File: src/rtl/pic_irr_resolver.sv
// PIC request front end: IRR capture (edge/level), rotating fully nested priority
// resolution against the ISR, INT generation and the two-pulse INTA sequencer.
module pic_irr_resolver (
    input  logic       clk,
    input  logic       reset_n,
    input  logic [7:0] ir,
    input  logic       level_triggered,
    input  logic [7:0] interrupt_mask,
    input  logic [7:0] in_service_register,
    input  logic [2:0] lowest_priority,
    input  logic       inta,
    output logic [7:0] interrupt_request,
    output logic       int_out,
    output logic [7:0] set_isr,
    output logic [2:0] vector_index,
    output logic       vector_valid,
    output logic       spurious,
    output logic [1:0] debug_state
);

    localparam logic [1:0] S_IDLE      = 2'd0;
    localparam logic [1:0] S_PENDING   = 2'd1;
    localparam logic [1:0] S_ACK1_WAIT = 2'd2;

    logic [1:0] state;
    logic [1:0] state_next;
    logic [7:0] ir_prev;
    logic [7:0] eligible;
    logic       win_found;
    logic [2:0] win_idx;
    logic [2:0] win_rank;
    logic       isr_found;
    logic [2:0] isr_rank;
    logic       qualify;
    logic       freeze;
    logic       ack1_hit;
    logic [7:0] ack_clear;
    logic [7:0] irr_next;
    logic [2:0] latched_idx;
    logic       latched_spurious;

    assign eligible    = interrupt_request & ~interrupt_mask;
    assign debug_state = state;
    assign freeze      = (state == S_ACK1_WAIT);

    // Scan ranks from lowest to highest priority so the highest-priority hit is kept last.
    always_comb begin
        logic [2:0] idx;
        win_found = 1'b0;
        win_idx   = 3'd0;
        win_rank  = 3'd0;
        isr_found = 1'b0;
        isr_rank  = 3'd0;
        idx       = 3'd0;
        for (int r = 7; r >= 0; r--) begin
            idx = 3'(r) + lowest_priority + 3'd1;
            if (eligible[idx]) begin
                win_found = 1'b1;
                win_idx   = idx;
                win_rank  = 3'(r);
            end
            if (in_service_register[idx]) begin
                isr_found = 1'b1;
                isr_rank  = 3'(r);
            end
        end
    end

    assign qualify   = win_found && (!isr_found || (win_rank < isr_rank));
    assign ack1_hit  = (state == S_PENDING) && inta && qualify;
    assign ack_clear = ack1_hit ? (8'h01 << win_idx) : 8'h00;

    // During ACK1_WAIT the register may only lose bits; edges seen then are dropped.
    always_comb begin
        irr_next = 8'h00;
        if (level_triggered)
            irr_next = ir & (freeze ? interrupt_request : 8'hff) & ~ack_clear;
        else
            irr_next = (interrupt_request | (ir & ~ir_prev & {8{~freeze}})) & ir & ~ack_clear;
    end

    always_comb begin
        state_next = state;
        case (state)
            S_IDLE:      if (qualify) state_next = S_PENDING;
            S_PENDING: begin
                if (inta)          state_next = S_ACK1_WAIT;
                else if (!qualify) state_next = S_IDLE;
            end
            S_ACK1_WAIT: if (inta) state_next = S_IDLE;
            default:     state_next = S_IDLE;
        endcase
    end

    always_ff @(posedge clk) begin
        if (!reset_n) begin
            state             <= S_IDLE;
            ir_prev           <= 8'h00;
            interrupt_request <= 8'h00;
            int_out           <= 1'b0;
            set_isr           <= 8'h00;
            vector_index      <= 3'd0;
            vector_valid      <= 1'b0;
            spurious          <= 1'b0;
            latched_idx       <= 3'd0;
            latched_spurious  <= 1'b0;
        end else begin
            state             <= state_next;
            ir_prev           <= ir;
            interrupt_request <= irr_next;
            int_out           <= (state_next != S_IDLE);
            set_isr           <= ack_clear;
            vector_valid      <= 1'b0;
            spurious          <= 1'b0;
            if (state == S_PENDING && inta) begin
                latched_idx      <= qualify ? win_idx : 3'd7;
                latched_spurious <= !qualify;
            end
            if (state == S_ACK1_WAIT && inta) begin
                vector_valid <= 1'b1;
                vector_index <= latched_idx;
                spurious     <= latched_spurious;
            end
        end
    end

endmodule

File: config.mk
export PLATFORM = asap7
export DESIGN_NAME = pic_irr_resolver
export DESIGN_NICKNAME = d
export VERILOG_FILES = /design/src/rtl/pic_irr_resolver.sv
export SDC_FILE = /design/constraint.sdc
export NUM_CORES = 1
export LEC_CHECK = 0
export BUFFER_PORTS_ARGS = -buffer_cell BUFx2_ASAP7_75t_R
export CAP_MARGIN = 20
export CORE_MARGIN = 1.5
export CORE_UTILIZATION = 33
export CORNER = WC
export DETAILED_ROUTE_END_ITERATION = 12
export HOLD_SLACK_MARGIN = 5.0
export PLACE_DENSITY = 0.5
export SLEW_MARGIN = 10
export SYNTH_ARGS = -nofsm -noshare
export SYNTH_HDL_FRONTEND = slang
export SYNTH_SLANG_ARGS = --single-unit
File: constraint.sdc
# times in ps, capacitances in fF
create_clock -name clk -period 960 [get_ports clk]
set_input_delay 288 -clock clk [delete_from_list [all_inputs] [get_ports clk]]
set_output_delay 288 -clock clk [all_outputs]
set_load 2 [all_outputs]
==> results list, run 1 <==
- The flow ran to the end, and the final reports show no timing, DRC or antenna violations.
* Iteration-0 DRC count of the detailed router: 114
- The floorplan step defined a die boundary enclosing 224 µm².
- Total leakage power: 613 nW
- Maximum clock insertion buffer count: 2
- The detailed router placed 3,885 vias in this run.
- The number of buffers and inverters on the critical path is 2.
* Synthesized area divided by synthesized cell count: 0.117 µm²
* Worst setup slack for register-to-register paths: 320 ps
- After synthesis the netlist holds a flip-flop and latch count of 36.
* Pre-Repair DR Iteration Count: 3
- Cell seen most often among critical-path stages: OR3x1
* Number of buffers created by CTS: 5
- Fmax: 1170 MHz
- DRC violation count after routing: 0
- The congestion estimate from routability-driven global placement came to 0.544.
* Critical path required time: 1017 ps
- CTS Sinks: 36
- In the routed layout, each cell is associated on average with a via count of 7.28.
- The worst register-to-register path ends at interrupt_request[7].
- Reg2reg path depth: 9
* Critical setup path kind: primary input to register
- Number of antenna-violating nets in the routed design: 0
- Fraction of layout instances using a drive strength above 1: 0.440
- # H-tree levels: 2
- Number of placed I/O pins: 55
- After floorplanning, the core was sized to cover 139 µm².
- Setup repair after global routing left no endpoint under its margin.
- Of the post-synthesis cell area, the dominant cell type holds 0.222.
- Clock transition at the register clock pins on the worst setup and hold paths after CTS: 34 ps
- The signal on the critical path passes through BUFx2 > BUFx6f > OR3x1 > OA211x2 > OR3x1 > AND2x4 > OA221x2 > OA33x2 > AO221x2 > AND5x1 > AOI221x1.
* Starting utilization of the core area: 0.341
- The slowest stage of the critical path belongs to the cell AO221x2.
* Final Total Pwr: 0.118 mW
- Worst R2R Start: interrupt_request[2]
- Global routing finished with a remaining overflow of 0.
* Total of hold buffers inserted after clock tree synthesis: 0
* List of most frequent post-synthesis cells: 47 x INVx1, 40 x OA211x2, 40 x OR3x1, 36 x DFFHQNx1, 29 x NAND2x1
- For this block, the routed nets add up to 1130 µm of wire.
* Final TNS setup: 0 ps
* Worst IR drop on VDD: 1.01 mV
- Asr flop ratio synth: 0
- Syn Nets: 436
* Data arrival time of the critical path: 908 ps
* Post-synth cell types: 44
- After the last flow step, the layout net total stands at 478.
* Number of standard cells after synthesis: 405
- Growth of design area from synthesis to finish: 13.2%
- STA classifies the critical path endpoint as a register.
* Via count of the first global-routing pass: 3,398
- In this run the tightest slew margin relative to its limit is 0.431.
- The filler cells instantiated in the layout total 687.
- For this run, the slowest stage of the critical path takes 69 ps.
- Hold Worst Slack: 87.1 ps
- Along the worst path, the maximum fanout reaches 12.
- Post-layout min period: 851 ps
* Hold Path End: latched_idx[2]
- Along the worst hold path, the cell count comes to 1.
- In this run the post-CTS setup repair buffer count came out at 0.
- In this run the horizontal extent of the chip is 15.0 µm.
* Class of the worst hold path: register to register
- In this run the worst setup path begins at lowest_priority[0].
- The worst setup path is launched from a primary input.
* Most used flip-flop cell after synthesis: DFFHQNx1
* Post-Syn Area: 47.3 µm²
- Between clock sinks in the finished design, the worst skew comes to 4.82 ps.
* Master cell of the clock root buffer: BUFx4
- Seq/Total Area, Yosys: 0.222
- Chip height: 15.0 µm
- Synth area leaders: DFFHQNx1 22%, OA211x2 9.9%, OR3x1 7.4%, NAND2x1 5.4%, INVx1 4.3%
- Post-route worst setup slack: 109 ps
- Post-detail-place hpwl: 938 µm
* Count of maximum capacitance violations: 0
- Yosys synthesis warning count: 1
- Power spread over the standard cell area amounts to 2210 nW/µm².
- Port bufs: 54
* Quantity of gates resized following cts: 0
* Most frequent cell after synthesis: INVx1
- The total count of max-transition violations in the final report was 0.
- Dividing the final minimum period by the clock period gives 0.887.
- Timing analysis after detailed placement gives a worst setup slack of 23.7 ps.
* Family with the most delay on the worst path: compound AO/OA/AOI/OAI gates
- Global-route wire length before repair: 1750 µm
- Count of standard-cell rows: 43
- The number of failing hold endpoints at the final stage came to 0.
- Setup violations remaining at the end of the flow were counted as 0.
* TritonCTS clock tree: done
- Avg WL per Cell: 2.11 µm
- 0 antenna diodes ended up in the layout.
* Cell type with the largest total area after synthesis: DFFHQNx1
- At the pin with the least slew margin, the transition time is 182 ps.
- Entering global routing, the biggest net connects 28 pins.
- Clock latency on the worst-skew pair: 81 ps
- Hold path start: latched_idx[2]
- Total routing resource utilization after global routing: 0.0593
## layout by cell type, fill, tap and decap left out, types with 5 or more instances in the layout
| master | instances |
|---|---|
| NOR3x1 | 6 |
| BUFx4 | 5 |
| OA211x2 | 40 |
| AND2x2 | 23 |
| OA21x2 | 20 |
| AND3x1 | 9 |
| AND4x1 | 18 |
| NAND2x1 | 29 |
| INVx1 | 47 |
| AO21x1 | 13 |
| BUFx2 | 61 |
| OA31x2 | 7 |
| OR3x1 | 40 |
| DFFHQNx1 | 36 |
| OR2x2 | 15 |
| OR4x1 | 7 |
| OAI21x1 | 11 |
| NOR2x1 | 8 |
## worst reg2reg max path: cells and delay by family, from the launching register on
family | cells | stage delay (ps)
AO/OA/AOI/OAI | 5 | 287
flip-flops | 1 | 109
AND/OR/NAND/NOR | 4 | 221
## area by class of cell
cell class                 count  area (µm²)  area share
clock buffer                   7        1.15      0.0215
clock inverter                 1      0.0729     0.00136
inverter                      48        2.13      0.0398
multi-input combinational    293        32.4       0.606
sequential                    36        10.5       0.196
timing repair buffer          63        4.74      0.0885
tap                           86        2.51      0.0468
## worst max-delay path by stage
stage / to / slack (ps) / depth (start not counted)
CTS: interrupt_request[2] / 112 / 11
global placement: interrupt_request[2] / 28 / 11
floorplan: interrupt_request[0] / 134 / 11
global route: interrupt_request[2] / 97 / 11
finish: interrupt_request[2] / 109 / 11
detailed placement: interrupt_request[7] / 24 / 11
## where the power goes
part / switching, mW / internal (mW) / leakage [nW] / total [mW]
Sequential: 0.00121 / 0.0374 / 96.6 / 0.0387
Clock: 0.0123 / 0.0193 / 23.5 / 0.0316
Combinational: 0.0256 / 0.0220 / 493 / 0.0481
## kinds of logic after synthesis
group,Yosys count,synth area share
flip-flops,36,0.222
buffers and inverters,76,0.0919
XOR/XNOR,7,0.0241
AND/OR/NAND/NOR,163,0.326
AO/OA/AOI/OAI,123,0.336
## flip-flops by register name (all words and copies together) (netlist names)
signal	cells
latched_idx	3
interrupt_request	8
spurious	1
debug_state	2
latched_spurious	1
vector_valid	1
set_isr	8
int_out	1
vector_index	3
ir_prev	8
## metal layers
metal  up-vias  wire [µm]  track usage
M7           -          0            0
M6           0          0            0
M5           0         35       0.0128
M4          39         71       0.0171
M3         191        518        0.114
M2        2107        503        0.144
M1        1548          -            -
## per-stage QoR
stage	util	instance area, µm²	instances
floorplan	-	47.3	405
global placement	0.378	52.3	526
detailed placement	0.378	52.3	526
CTS	0.386	53.5	534
global route	0.386	53.5	534
finish	0.386	53.5	534
Note: power is estimated with default switching activity, not from simulation.
==> inputs of run 2 (changes only) <==
--- a/config.mk
+++ b/config.mk
@@ -7,12 +7,14 @@
 export LEC_CHECK = 0
 export BUFFER_PORTS_ARGS = -buffer_cell BUFx2_ASAP7_75t_R
 export CAP_MARGIN = 20
-export CORE_MARGIN = 1.5
+export CORE_MARGIN = 1
 export CORE_UTILIZATION = 33
 export CORNER = WC
 export DETAILED_ROUTE_END_ITERATION = 12
 export HOLD_SLACK_MARGIN = 5.0
 export PLACE_DENSITY = 0.5
+export RECOVER_POWER = 25
+export SETUP_SLACK_MARGIN = 10.0
 export SLEW_MARGIN = 10
 export SYNTH_ARGS = -nofsm -noshare
 export SYNTH_HDL_FRONTEND = slang
==> results list, run 2 (synthesis results as in run 1) <==
- Outcome: complete, no violations
- The post-CTS setup repair buffer count came to 0 (unchanged).
- The arrival time at the worst endpoint came to 909 ps (about the same).
* Top sig layer: M5
- Routability congestion estimate: 0.569 (+4.6%)
- Routed length on M2: 480 µm (-4.6%)
- Final WL: 1130 µm (+0.35%)
* Total of hold buffers inserted after clock tree synthesis: 0 (unchanged)
- The post-detailed-route DRC marker count came to 0 (unchanged).
- Leaving out fill and tap cells, the most frequent cells in the layout are 61 x BUFx2, 47 x INVx1, 40 x OR3x1, 40 x OA211x2, 36 x DFFHQNx1.
* Port bufs: 54 (unchanged)
- The die boundary height is 14.0 µm (-6.7%).
- Quantity of gates resized following cts: 0 (unchanged)
- The floorplan core area was 142 µm² (+2.3%).
- Class of the worst hold path: register to register
- The global-route wire length before repair was 1810 µm (+3.5%).
* Worst IR drop on VDD: 0.804 mV (-20%)
- The static leakage is 606 nW (-1.1%).
- Setup repair after global routing left no endpoint under its margin.
- The number of failing hold endpoints at the final stage is 0 (unchanged).
- Starting utilization of the core area: 0.334 (-0.00776)
* Die Area: 195 µm² (-13%)
* Power per Cell Area: 2170 nW/µm² (-1.9%)
- Endpoint class of the critical path: register
- Reg2reg path depth: 9 (unchanged)
- The detailed-route wire length per cell is 2.12 µm (+0.35%).
* Post-route worst setup slack: 103 ps (-5.70 ps)
- The via total after detailed routing was 3,867 (-0.46%).
- The critical path starts at lowest_priority[0].
- # diodes: 0 (unchanged)
- The area growth from synthesis to layout is 12.6%.
- Fmax: 1170 MHz (-0.66%)
- Leftover overflow at the end of global routing: 0 (unchanged)
- The maximum number of pins on one net before global-route repair is 28 (unchanged).
* Post-detail-place hpwl: 939 µm (+0.14%)
* Final TNS setup: 0 ps (unchanged)
- The standard-cell row count was 44 (+2.3%).
- Crit Reg-Reg Endpoint: interrupt_request[2]
- Post-route clock period utilization: 0.893 (+0.00593)
* Timing endpoint of the critical path: interrupt_request[2]
- Post-layout min period: 857 ps (+5.70 ps)
- The M3 routed wirelength came to 550 µm (+6.2%).
- Worst setup slack for register-to-register paths: 319 ps (-2 ps)
- The ratio of routed vias to standard cells came to 7.24 (-0.46%).
- The routed length on M4 is 74 µm (+4.2%).
* Number of nets in the layout: 476 (-0.42%)
- Clock latency on the worst-skew pair: 80 ps (-2 ps)
- The aggregate global-route resource usage is 0.0705 (+0.0112).
* CTS Sinks: 36 (unchanged)
- The total count of max-transition violations in the final report was 0 (unchanged).
- Number of antenna-violating nets in the routed design: 0 (unchanged)
* Filler Cells Inserted: 757 (+10%)
- Worst slack at placement: 27.2 ps (+3.48 ps)
- Count of maximum capacitance violations: 0 (unchanged)
- The number of design-rule violations left by the first detailed-router iteration was 88 (-23%).
- The relative slew slack is 0.493 (+0.0622).
- The number of top-level pins is 55 (unchanged).
* Critical Path Start Type: primary input
- Pre-Repair DR Iteration Count: 3 (unchanged)
* Seq. cell area: 10.5 µm² (unchanged)
* Largest fanout on the critical path: 25 (+13)
- Largest registers: interrupt_request (8), ir_prev (8), set_isr (8)
* Final setup skew: 6.43 ps (+1.61 ps)
* Endpoints failing setup: 0 (unchanged)
- TritonCTS clock tree: done
* Clock transition at the register clock pins on the worst setup and hold paths after CTS: 36 ps (+2 ps)
- Leaving out fill and tap cells, the most frequent cell in the layout is BUFx2.
* Die width: 14.0 µm (-6.7%)
- CTS placed an instance of BUFx4 at the clock tree root.
- The share of post-route cells with drive strength above 1 came to 0.437 (-0.00251).
- The critical path required time is 1012 ps (-5 ps).
* Maximum clock insertion buffer count: 2 (unchanged)
- Total area of multi-input combinational cells: 32.4 µm² (unchanged)
- Critical setup path kind: primary input to register
- The H-tree depth came to 2 (unchanged).
- Slew at the pin closest to its max-slew limit: 162 ps (-19.9 ps)
- Via count of the first global-routing pass: 3,617 (+6.4%)
* Number of buffers created by CTS: 5 (unchanged)
- Worst R2R Start: interrupt_request[7]
==> run 2: changes by cell type in the layout (fill, tap and decap cells not counted), sizes merged <==
cell and delta:
BUF -1, INV -1
==> run 2: routing by layer <==
metal,vias up,global-route usage
M1,1543,-
M2,2117,0.167
M3,172,0.143
M4,35,0.0163
M5,0,0.0126
M6,0,0
M7,-,0
==> run 2: worst min path at each step <==
stage               slack (ps)             end  cells past startpoint           start
finish                      87  latched_idx[2]                      1  latched_idx[2]
global route                89  latched_idx[2]                      1  latched_idx[2]
CTS                         88  latched_idx[2]                      1  latched_idx[2]
detailed placement          87  latched_idx[2]                      1  latched_idx[2]
global placement            87  latched_idx[2]                      1  latched_idx[2]
floorplan                   83  latched_idx[2]                      1  latched_idx[2]
==> run 2: power breakdown <==
part	leakage (nW)	switching (mW)	internal [mW]
registers	96.6	0.00123	0.0374
logic	488	0.0254	0.0217
clock network	21.0	0.0115	0.0178
total	606	0.0381	0.0768
==> run 2: through the flow <==
| step | hold WS (ps) | total power, mW | instances | util | instance area (µm²) |
|---|---|---|---|---|---|
| after global routing | 89.4 | 0.119 | 534 | 0.376 | 53.3 |
| after detailed placement | 87.4 | 0.0876 | 526 | 0.368 | 52.1 |
| after CTS | 87.6 | 0.116 | 534 | 0.376 | 53.3 |
| after global placement | 87.1 | 0.0876 | 526 | 0.368 | 52.1 |
| final | 87.0 | 0.116 | 534 | 0.376 | 53.3 |
| after floorplan | 82.5 | 0.0803 | 405 | - | 47.3 |
==> run 2: layout make-up <==
class / instances / area share
clock buffers: 8 / 0.0214
flip-flops and latches: 36 / 0.197
well taps: 88 / 0.0482
inverters: 48 / 0.0400
multi-input cells: 293 / 0.609
repair buffers: 61 / 0.0843
==> run 2: worst max-delay path: stages <==
cell	delay, ps
BUFx2	66
BUFx5	81
NAND2x1	24
OA211x2	63
OR3x1	59
OA211x2	61
OA31x2	38
OA33x2	61
AO221x2	68
AND5x1	58
AOI221x1	29
==> inputs of run 3 (changes only) <==
--- a/config.mk
+++ b/config.mk
@@ -14,7 +14,7 @@
 export HOLD_SLACK_MARGIN = 5.0
 export PLACE_DENSITY = 0.5
 export RECOVER_POWER = 25
-export SETUP_SLACK_MARGIN = 10.0
+export REMOVE_ABC_BUFFERS = 1
 export SLEW_MARGIN = 10
 export SYNTH_ARGS = -nofsm -noshare
 export SYNTH_HDL_FRONTEND = slang
==> results list, run 3 (synthesis results as in run 1) <==
* Outcome: complete, no violations
- Final TNS setup: 0 ps (unchanged)
* Number of setup buffers added after CTS: 0 (unchanged)
- The initial cell density of the core is 0.334 (unchanged).
* Worst R2R Start: interrupt_request[7]
- Number of antenna-violating nets in the routed design: 0 (unchanged)
* Most common library cell in the layout ignoring fill and taps: BUFx2
- The overall overflow remaining after global route was 0 (unchanged).
- The number of global-route vias before repair came to 3,582 (-0.97%).
- Worst IR drop on VDD: 0.646 mV (-20%)
- Hold path start: latched_idx[2]
* Maximum clock insertion buffer count: 2 (unchanged)
- The number of design-rule violations left by the first detailed-router iteration came to 73 (-17%).
- STA classifies the critical path startpoint as a primary input.
* Via Count: 3,830 (-0.96%)
- The count of buffer and inverter cells on the critical path is 2 (unchanged).
* Number of max-slew violations in the final report: 0 (unchanged)
- Global Route M4 Usage: 0.0196 (+0.00327)
- Post-layout instance area: 53.0 µm² (-0.41%)
- Slew HR: 0.409 (-0.0839)
* Reg2reg path depth: 9 (unchanged)
- The slowest stage of the critical path belongs to the cell OA211x2.
* Fraction of layout instances using a drive strength above 1: 0.440 (+0.00251)
* Slew at the pin closest to its max-slew limit: 189 ps (+26.8 ps)
- Cell seen most often among critical-path stages: OA211x2
* Commonest non-fill, non-tap cells in the layout: 61 x BUFx2, 47 x INVx1, 40 x OR3x1, 40 x OA211x2, 36 x DFFHQNx1
* Port bufs: 54 (unchanged)
* Chip height: 14.0 µm (unchanged)
- Crit Reg-Reg Endpoint: set_isr[2]
- The clock latency of the later-clocked register in the worst-skew pair came to 80 ps (about the same).
- Number of buffers created by CTS: 5 (unchanged)
- The final worst-path cycle share is 0.916 (+0.0234).
- CTS Sinks: 36 (unchanged)
* Final number of hold-violating endpoints: 0 (unchanged)
* Hold Worst Slack: 86.0 ps (-1.00 ps)
- Traced cell by cell, the critical path runs through BUFx2 > INVx1 > OA211x2 > OR3x1 > OA211x2 > OA31x2 > OA33x2 > AO221x2 > AND5x1 > AOI221x1.
* Final Total Pwr: 0.107 mW (-7.7%)
* Core box area: 142 µm² (unchanged)
* Hold Path End: latched_idx[2]
* Total leakage power: 599 nW (-1.1%)
- Worst setup slack for register-to-register paths: 308 ps (-10 ps)
- The cell depth of the worst min-delay path was 1 (unchanged).
- DRC violation count after routing: 0 (unchanged)
- The worst hold path belongs to the class register to register.
- Endpoints failing setup: 0 (unchanged)
- The layer flagged by global routing as most heavily used is M2.
- Growth of design area from synthesis to finish: 12.2%
- Filler Cells Inserted: 722 (-4.6%)
* Die width: 14.0 µm (unchanged)
- Pre-Repair DR Iteration Count: 4 (+1)
* Largest registers: interrupt_request (8), ir_prev (8), set_isr (8)
* Largest net degree at the start of global routing: 28 (unchanged)
- Largest fanout on the critical path: 18 (-28%)
- Worst stage delay on the critical path: 107 ps (+25 ps)
- The count of cells resized by post-cts repair was 0 (unchanged).
* Die Area: 195 µm² (unchanged)
- Critical path required time: 1016 ps (+4 ps)
- Power per Cell Area: 2010 nW/µm² (-7.3%)
* Global Route M2 Usage: 0.153 (-0.0137)
- Number of placed I/O pins: 55 (unchanged)
- Setup repair after global routing left no endpoint under its margin.
- Critical setup path kind: primary input to register
- The count of nets after finishing came to 478 (+0.42%).
* Cell area after placement: 52.3 µm² (+0.36%)
- The number of max-capacitance violations reported came to 0 (unchanged).
* Final WL: 1080 µm (-4.9%)
- Post-detail-place hpwl: 883 µm (-6.0%)
- Post-layout min period: 880 ps (+22.5 ps)
- Global-route wire length before repair: 1690 µm (-6.6%)
- The placer's final routability congestion estimate is 0.581 (+2.1%).
* Count of standard-cell rows: 44 (unchanged)
- The arrival time at the worst endpoint came to 935 ps (+26 ps).
- TritonCTS clock tree: done
- Endpoint class of the critical path: register
* Avg WL per Cell: 2.01 µm (-5.3%)
- Vias/cell: 7.15 (-1.3%)
- Master cell of the clock root buffer: BUFx4
- # H-tree levels: 2 (unchanged)
- Total routing resource utilization after global routing: 0.0669 (-0.00363)
- The clock slew seen by the registers of the worst setup and hold paths was 34 ps (-2 ps).
* Family with the most delay on the worst path: compound AO/OA/AOI/OAI gates
- The post-route clock skew is 4.77 ps (-1.66 ps).
- The global routing usage on M3 is 0.138 (-0.00550).
* Fmax: 1140 MHz (-2.6%)
- The cts-stage hold buffer count came to 0 (unchanged).
* # diodes: 0 (unchanged)
[run 3: changes by cell type in the layout (fill, tap and decap cells not counted)]
cell    change
INVx3       +3
BUFx6f      +1
BUFx4f      -1
BUFx5       -1
BUFx24      -1
BUFx3       +1
[run 3: through the flow]
step	cells	worst slack (ps)	utilization
4_1_cts	536	86.5	0.374
2_1_floorplan	377	118	-
6_report	536	80.4	0.374
5_1_grt	536	67.5	0.374
3_3_place_gp	528	3.94	0.369
3_5_place_dp	528	0.529	0.369
[run 3: routing by layer]
layer,up-vias,routed length [µm],share of wire
M1,1547,-,-
M2,2046,446,0.41
M3,198,524,0.49
M4,39,76,0.071
M5,0,28,0.026
M6,0,0,0
M7,-,0,0
[run 3: layout make-up]
class	instances	area (µm²)	share of cell area
multi-input combinational	293	32.4	0.612
sequential	36	10.5	0.198
timing repair buffer	63	4.68	0.0882
tap	88	2.57	0.0484
inverter	48	2.13	0.0401
clock buffer	5	0.510	0.00962
clock inverter	3	0.219	0.00412
[run 3: worst max-delay path by stage]
stage | start | end | slack, ps | depth (start not counted)
CTS | lowest_priority[1] | interrupt_request[2] | 87 | 10
floorplan | lowest_priority[1] | interrupt_request[2] | 118 | 9
global route | lowest_priority[1] | interrupt_request[2] | 67 | 10
finish | lowest_priority[1] | interrupt_request[2] | 80 | 10
global placement | lowest_priority[1] | interrupt_request[2] | 4 | 10
detailed placement | lowest_priority[1] | interrupt_request[2] | 0.5 | 10
[run 3: power by group]
group | internal [mW] | switching [mW]
Clock | 0.00839 | 0.0120
Combinational | 0.0218 | 0.0254
Sequential | 0.0374 | 0.00116
Total | 0.0676 | 0.0385
